`config.mk`:
```
export PLATFORM = asap7
export DESIGN_NAME = stream_demux_1x2
export DESIGN_NICKNAME = d
export VERILOG_FILES = /design/src/rtl/stream_demux_1x2.sv
export SDC_FILE = /design/constraint.sdc
export NUM_CORES = 1
export LEC_CHECK = 0
export ABC_AREA = 0
export BUFFER_PORTS_ARGS = -buffer_cell BUFx2_ASAP7_75t_R
export CELL_PAD_IN_SITES_DETAIL_PLACEMENT = 1
export CELL_PAD_IN_SITES_GLOBAL_PLACEMENT = 1
export CORE_MARGIN = 1
export CORE_UTILIZATION = 48
export CORNER = TC
export CTS_CLUSTER_DIAMETER = 5
export DETAILED_ROUTE_END_ITERATION = 8
export PLACE_DENSITY_LB_ADDON = 0.1
export SKIP_CTS_REPAIR_TIMING = 1
export SLEW_MARGIN = 20
export SYNTH_ARGS = -nofsm -noshare
export SYNTH_HDL_FRONTEND = slang
export SYNTH_SLANG_ARGS = --single-unit
```
`constraint.sdc`:
```
# times in ps, capacitances in fF
create_clock -name clk -period 300 [get_ports clk]
set_input_delay 60 -clock clk [delete_from_list [all_inputs] [get_ports clk]]
set_output_delay 60 -clock clk [all_outputs]
set_load 2 [all_outputs]
```
`src/rtl/stream_demux_1x2.sv`:
```
// stream_demux_1x2: routes one input stream to two independent lane FIFOs (x, y).
// in_sel picks the lane for each accepted word; each lane has its own DEPTH-entry
// FIFO with occupancy count. Outputs are registered state only, so there is no
// combinational path from the input side to either lane's outputs.
module stream_demux_1x2 #(
  parameter int DATA_W = 8,
  parameter int DEPTH  = 4
) (
  input  logic                       clk,
  input  logic                       rst,
  input  logic                       in_valid,
  input  logic                       in_sel,
  input  logic [DATA_W-1:0]          in_data,
  output logic                       in_ready,
  output logic                       x_valid,
  input  logic                       x_ready,
  output logic [DATA_W-1:0]          x_data,
  output logic [$clog2(DEPTH):0]     x_count,
  output logic                       y_valid,
  input  logic                       y_ready,
  output logic [DATA_W-1:0]          y_data,
  output logic [$clog2(DEPTH):0]     y_count
);

  localparam int AW = $clog2(DEPTH);
  localparam int CW = $clog2(DEPTH) + 1;

  // lane index 0 is x, lane index 1 is y
  logic [1:0]             lane_sel;
  logic [1:0]             lane_push;
  logic [1:0]             lane_pop;
  logic [1:0]             lane_full;
  logic [1:0]             lane_valid;
  logic [1:0]             lane_ready;
  logic [1:0][DATA_W-1:0] lane_data;
  logic [1:0][CW-1:0]     lane_count;

  assign lane_sel   = {in_sel, ~in_sel};
  assign lane_ready = {y_ready, x_ready};

  // Only the selected lane's fullness matters; a pop in the same cycle does not
  // free a slot for the incoming word (no full-FIFO pass-through).
  assign in_ready  = |(lane_sel & ~lane_full);
  assign lane_push = lane_sel & {2{in_valid & in_ready}};

  genvar g;
  generate
    for (g = 0; g < 2; g++) begin : g_lane
      logic [DATA_W-1:0] mem [DEPTH];
      logic [AW-1:0]     wr_ptr;
      logic [AW-1:0]     rd_ptr;
      logic [CW-1:0]     count;

      assign lane_valid[g] = (count != '0);
      assign lane_full[g]  = (count == CW'(DEPTH));
      assign lane_pop[g]   = lane_valid[g] & lane_ready[g];
      assign lane_count[g] = count;
      // head word is masked while empty so stale/unreset storage never leaks out
      assign lane_data[g]  = lane_valid[g] ? mem[rd_ptr] : '0;

      // Storage write; the array itself is not reset, visibility is via count.
      always_ff @(posedge clk) begin
        if (lane_push[g] && !rst) begin
          mem[wr_ptr] <= in_data;
        end
      end

      // Pointers wrap naturally at DEPTH (power of two); count nets push vs pop.
      always_ff @(posedge clk or posedge rst) begin
        if (rst) begin
          wr_ptr <= '0;
          rd_ptr <= '0;
          count  <= '0;
        end else begin
          if (lane_push[g]) wr_ptr <= wr_ptr + AW'(1);
          if (lane_pop[g])  rd_ptr <= rd_ptr + AW'(1);
          case ({lane_push[g], lane_pop[g]})
            2'b10:   count <= count + CW'(1);
            2'b01:   count <= count - CW'(1);
            default: count <= count;
          endcase
        end
      end
    end
  endgenerate

  assign x_valid = lane_valid[0];
  assign x_data  = lane_data[0];
  assign x_count = lane_count[0];
  assign y_valid = lane_valid[1];
  assign y_data  = lane_data[1];
  assign y_count = lane_count[1];

endmodule

```
==> metrics, run 1 <==
asr flop ratio synth 17.9%; max frequency 3070 MHz; setup TNS -364 ps; routed wire length per instance 2.27 microns; adder-cell share of the synthesized area 0%; dominant cell type by area after synthesis DFFHQNx1; height of the die 13.2 microns; Post-Place Worst Slack 31.8 ps; total track usage 9.47%; I/O Pins 39; worst hold slack 11.9 ps; Finish-stage setup viols 17; Worst VDD drop 13.1 mV; P_sw 0.000674 W; synth-to-layout area growth 13.8%; fin crit period 325 ps; compound-cell area share of the yosys netlist 22.1%; vias per inst 7.43; routed via count 4538; XOR/XNOR share of the synthesized area 3.72%; CTS tree built; crit path launch type flip-flop; Power Density 27700 nW/um^2; Hold Crit Class input port to async pin; count of cell types in the netlist 31; synth top area cells DFFHQNx1, AND5x1, DFFASRHQNx1; placeable core region 124 sq um; FF+latch count, synth 78; delay-heaviest family, CP flip-flops; failing checks setup timing; switch share 35.4%; # DRC 0; worst skew pair latency 64 ps; count leader, synth INVx1; global-route wire length before repair 2140 microns; Placer Congestion 0.524; clock power share 10.0%; vias in the first global route 4265; simple-gate share of the synthesized area 22.5%; Comb power frac 55.4%; Root Buffer BUFx4; Crit Path Max Fanout 32; Fillers 893; CP bufs+invs 2; Die Wd 13.2 microns; Clock Path Buffers 2; Power Internal 0.00123 W; final wirelength 1390 microns; Seq/Total Area, Yosys 39.7%; HPWL Detailed 935 microns; Tcrit/Tclk final 108%; Fin. Hold Viols 0; TritonRoute pass-1 iters 4; DR top layer M5; clock skew 4.43 ps; pin count of the biggest net entering global routing 33; Slew Limit Fails 0; CP cell instances BUFx10 > NAND2x1 > OA211x2 > OA21x2 > BUFx2; NumNets Final 539; num rows 41; Mapped Area 60.4 sq um; Synth Flop Type DFFHQNx1; M4 wire len 117 microns; die area 175 sq um; cell count after synthesis 469; Max-slew headroom 74.0%; M3 wire length 694 microns; CP arrival 265 ps; Reg power frac 34.7%; Max Cap Viol 0; IO buf count 38; Leak 55.4 nW; largest family of logic cells by synthesized area simple AND/OR/NAND/NOR gates; Avg Cell Area, Syn 0.129 sq um; Synth top cells by count INVx1, DFFHQNx1, AND5x1; Routed Antenna Nets 0; post-route setup slack -25.3 ps; Crit. End Element output pin; DRT iter0 DRCs 135; Ys Warns 1; Max H-tree Level 3; RSZ-0062 raised after global routing yes; top-area cell type share of the netlist area 30.9%; Starting Density 48.8%; Overflow after GRT 0; total CTS buffers 9; Setup Crit Path Kind flip-flop to output pin; Worst-Margin Slew 83.1 ps; M2 WL 548 microns; ant diodes 0; total power 0.00191 W; critical path required time 240 ps; CP max stage delay 65 ps; share of layout cells above drive strength 1 44.2%; status complete, but fails checks; crit path max-delay cell type DFFASRHQNx1; clk sinks 78; clk slew on worst S/H paths 23 ps
==> through the flow <==
| stage | utilization, % | cells | area, sq um |
|---|---|---|---|
| 5_1_grt | 55.6 | 611 | 68.8 |
| 3_5_place_dp | 52.2 | 579 | 64.5 |
| 3_3_place_gp | 52.2 | 579 | 64.5 |
| 4_1_cts | 53.4 | 594 | 66.1 |
| 2_1_floorplan | - | 482 | 61.0 |
| 6_report | 55.6 | 611 | 68.8 |
==> worst paths after layout <==
kind | startpoint | to | slack [ps] | cells after the start
setup / recovery | g_lane[1].rd_ptr[0] | y_data[0] | -25 | 5
max in group asynchronous | rst | g_lane[1].rd_ptr[1] | 240 | 4
min in group clk | y_ready | y_count[2] | 39 | 3
hold / removal | rst | g_lane[1].wr_ptr[0] | 12 | 3
hold reg to reg | g_lane[1].mem[3][7] | g_lane[1].mem[3][7] | 67 | 2
setup reg to reg | x_count[0] | g_lane[0].mem[2][5] | 13 | 6
==> per-layer routing <==
| metal | vias up | track usage [%] |
|---|---|---|
| M1 | 1767 | - |
| M2 | 2488 | 21.7 |
| M3 | 252 | 19.6 |
| M4 | 31 | 1.90 |
| M5 | 0 | 2.95 |
| M6 | 0 | 0 |
| M7 | - | 0 |
==> cells in the final DEF, fill, tap and decap left out <==
cell / n
INVx1: 80
AOI21x1: 1
OA22x2: 1
AND3x1: 2
BUFx4: 9
OR4x1: 4
OR4x2: 4
OA21x2: 35
NAND2x1: 34
OAI21x1: 4
BUFx2: 33
AND5x1: 48
OA211x2: 35
BUFx6f: 11
BUFx10: 2
XNOR2x2: 14
BUFx12f: 3
AND4x1: 2
AO21x2: 44
DFFHQNx1: 64
OR2x2: 1
OA33x2: 1
OR3x1: 3
BUFx3: 30
DFFASRHQNx1: 14
AO21x1: 4
INVx3: 1
NAND3x1: 5
NAND2x2: 2
OR5x1: 16
INVx2: 1
AND2x2: 5
BUFx4f: 2
TIEHIx1: 14
==> power by group through the flow <==
stage	logic (W)	clock network (W)	registers, W
3_5_place_dp	0.000926	0	0.000688
3_3_place_gp	0.000916	0	0.000685
5_1_grt	0.00111	0.000203	0.000670
4_1_cts	0.000929	0.000193	0.000674
2_1_floorplan	0.000786	0	0.000667
6_report	0.00105	0.000190	0.000660
==> worst min-delay path: cells and delay by family <==
kind | cells | cell delay (ps)
buf+inv | 3 | 45
==> logic make-up (layout without fill, tap and decap cells) <==
| family | count (synthesis) | count (layout) |
|---|---|---|
| xor+xnor | 14 | 14 |
| buf+inv | 125 | 172 |
| compound gates | 125 | 125 |
| simple gates | 126 | 126 |
| flops | 78 | 78 |
| other cells | 1 | 14 |
==> flip-flops by register name, summed over array words and instances, names as in the netlist <==
name	flops
g_lane.mem	64
y_count	3
g_lane.wr_ptr	4
g_lane.rd_ptr	4
x_count	3
==> final cells by class <==
class | count | area (sq um) | area share [%]
Timing Repair Buffer | 75 | 7.41 | 10.8
Tie cell | 14 | 0.612 | 0.890
Multi-Input combinational cell | 265 | 29.2 | 42.4
Clock buffer | 15 | 1.57 | 2.29
Sequential cell | 78 | 24.0 | 34.9
Inverter | 82 | 3.63 | 5.28
Tap cell | 82 | 2.39 | 3.48
(Power assumes the default switching activity.)
==> run 2, diff against run 1 <==
--- a/config.mk
+++ b/config.mk
@@ -15,6 +15,8 @@
 export CTS_CLUSTER_DIAMETER = 5
 export DETAILED_ROUTE_END_ITERATION = 8
 export PLACE_DENSITY_LB_ADDON = 0.1
+export RECOVER_POWER = 100
+export SETUP_SLACK_MARGIN = 40.0
 export SKIP_CTS_REPAIR_TIMING = 1
 export SLEW_MARGIN = 20
 export SYNTH_ARGS = -nofsm -noshare
==> run 2 against run 1 <==
Effect of this change:
- the flow still finishes with violations (setup timing)
- sequential cell count stayed put
- critical endpoint is now x_data[5]
- total power is 4.7% higher
- count of clock-buffer cells in the layout stayed put
- clock skew is 0.70 ps higher
- register-to-register slack worse by 14 ps
- largest cell class unchanged
- via count is 5.4% higher
- sequential power hardly changed
- fmax is 0.92% lower
- routed wire length is 11% higher
==> metrics, run 2 (synthesis results as in run 1) <==
post-route setup slack -28.3 ps (-3.01 ps); total track usage 9.47% (unchanged); Max Cap Viol 0 (unchanged); worst hold slack 16.1 ps (+4.17 ps); delay-heaviest family, CP buffers and inverters; vias in the first global route 4265 (unchanged); global-route wire length before repair 2140 microns (unchanged); Starting Density 48.8% (unchanged); status complete, but fails checks; placeable core region 124 sq um (unchanged); max reg flops 64 (unchanged); setup TNS -411 ps (-47.0 ps); Overflow after GRT 0 (unchanged); RSZ-0062 raised after global routing yes; Max H-tree Level 3 (unchanged); final wirelength 1540 microns (+11%); worst skew pair latency 65 ps (about the same); clock skew 5.13 ps (+0.696 ps); Worst VDD drop 13.3 mV (+1.8%); CP most frequent cell BUFx6f; clk sinks 78 (unchanged); routed via count 4785 (+5.4%); TritonRoute pass-1 iters 4 (unchanged); CP arrival 268 ps (+3 ps); reg2reg path depth 8 (+2); CP bufs+invs 3 (+1); Clock Path Buffers 2 (unchanged); Power Density 26500 nW/um^2 (-4.2%); Biggest register g_lane.mem; Tcrit/Tclk final 109% (+1.0 points); Fillers 869 (-2.7%); Fin. Hold Viols 0 (unchanged); fin crit period 328 ps (+3.01 ps); Finish-stage setup viols 20 (+3); failing checks setup timing; critical path required time 240 ps (about the same); post-route cell area 75.2 sq um (+9.3%); Slew Limit Fails 0 (unchanged); Setup Crit Path Kind flip-flop to output pin; I/O Pins 39 (unchanged); final cell count without fillers 628 (+2.8%); die area 175 sq um (unchanged); Crit. End Element output pin; CP max stage delay 63 ps (-2 ps); Die Wd 13.2 microns (unchanged); crit path launch type flip-flop; total power 0.00200 W (+4.7%); routed wire length per instance 2.45 microns (+7.8%); Root Buffer BUFx4; Max-slew headroom 60.5% (-14 points); share of layout cells above drive strength 1 50.7% (+6.5 points); CP cell instances BUFx6f > BUFx12f > NAND2x1 > OA211x2 > OA21x2 > BUFx6f; IO buf count 38 (unchanged); HPWL Detailed 935 microns (unchanged); height of the die 13.2 microns (unchanged); ant diodes 0 (unchanged); pin count of the biggest net entering global routing 33 (unchanged); total CTS buffers 9 (unchanged); clk slew on worst S/H paths 26 ps (+3 ps); most common cell after layout, fill and taps aside INVx1; placed insts 579 (unchanged); Hold Crit Class input port to async pin; CP Depth 6 (+1); Routed Antenna Nets 0 (unchanged); placed instance area 64.5 sq um (unchanged); NumNets Final 556 (+3.2%); crit path max-delay cell type DFFASRHQNx1; Crit Path Max Fanout 10 (-69%); Reg area 24.0 sq um (unchanged); vias per inst 7.62 (+2.6%); num rows 41 (unchanged); DRT iter0 DRCs 83 (-39%); max frequency 3050 MHz (-0.92%); synth-to-layout area growth 24.4%; Worst-Margin Slew 126 ps (+43.3 ps); CTS tree built; Largest regs g_lane.mem x64, g_lane.rd_ptr x4, g_lane.wr_ptr x4; commonest cells after routing, fill and taps aside INVx1, DFFHQNx1, BUFx2; multi-input logic area 33.3 sq um (+14%); Leak 60.4 nW (+9.0%); # DRC 0 (unchanged); Placer Congestion 0.524 (unchanged)
[run 2: cell count changes in the layout (fill, tap and decap cells not counted), sizes merged]
cell / before / now
BUF: 90 / 107
[run 2: final timing paths]
| kind | startpoint | end | slack, ps |
|---|---|---|---|
| max reg2reg | x_count[1] | g_lane[0].mem[1][6] | -0.9 |
| min reg2reg | g_lane[1].mem[3][7] | g_lane[1].mem[3][7] | 67 |
| min in group clk | y_ready | y_count[2] | 38 |
| max | g_lane[0].rd_ptr[0] | x_data[5] | -28 |
| max in group asynchronous | rst | g_lane[1].rd_ptr[1] | 214 |
| min | rst | g_lane[0].wr_ptr[1] | 16 |
[run 2: cell type report]
cell class / count / area share (%)
multi-input combinational: 265 / 44.3
sequential: 78 / 31.9
timing repair buffer: 92 / 12.8
inverter: 82 / 5.02
tap: 82 / 3.18
clock buffer: 15 / 2.09
tie: 14 / 0.814
[run 2: stage by stage]
stage	setup slack [ps]	util (%)
4_1_cts	-37.8	53.4
6_report	-28.3	60.8
3_5_place_dp	31.8	52.2
5_1_grt	-34.6	60.8
2_1_floorplan	45.0	-
3_3_place_gp	36.7	52.2
[run 2: report_power, final]
part	switching, W	total [W]	leakage (nW)	internal, W
logic	0.000536	0.00114	41.4	0.000603
registers	0.0000866	0.000663	17.1	0.000576
clock network	0.000104	0.000194	1.86	0.0000897
total	0.000726	0.00200	60.4	0.00127
[run 2: tightest hold or removal path, stage by stage]
cell,delay [ps]
BUFx2,15
BUFx2,17
INVx1,23
[run 2: routing by layer]
metal	up-vias	routed length (microns)	global-route usage (%)
M6	0	0	0
M5	0	31	2.95
M7	-	0	0
M2	2693	597	21.7
M3	259	799	19.6
M4	32	111	1.90
M1	1801	-	-
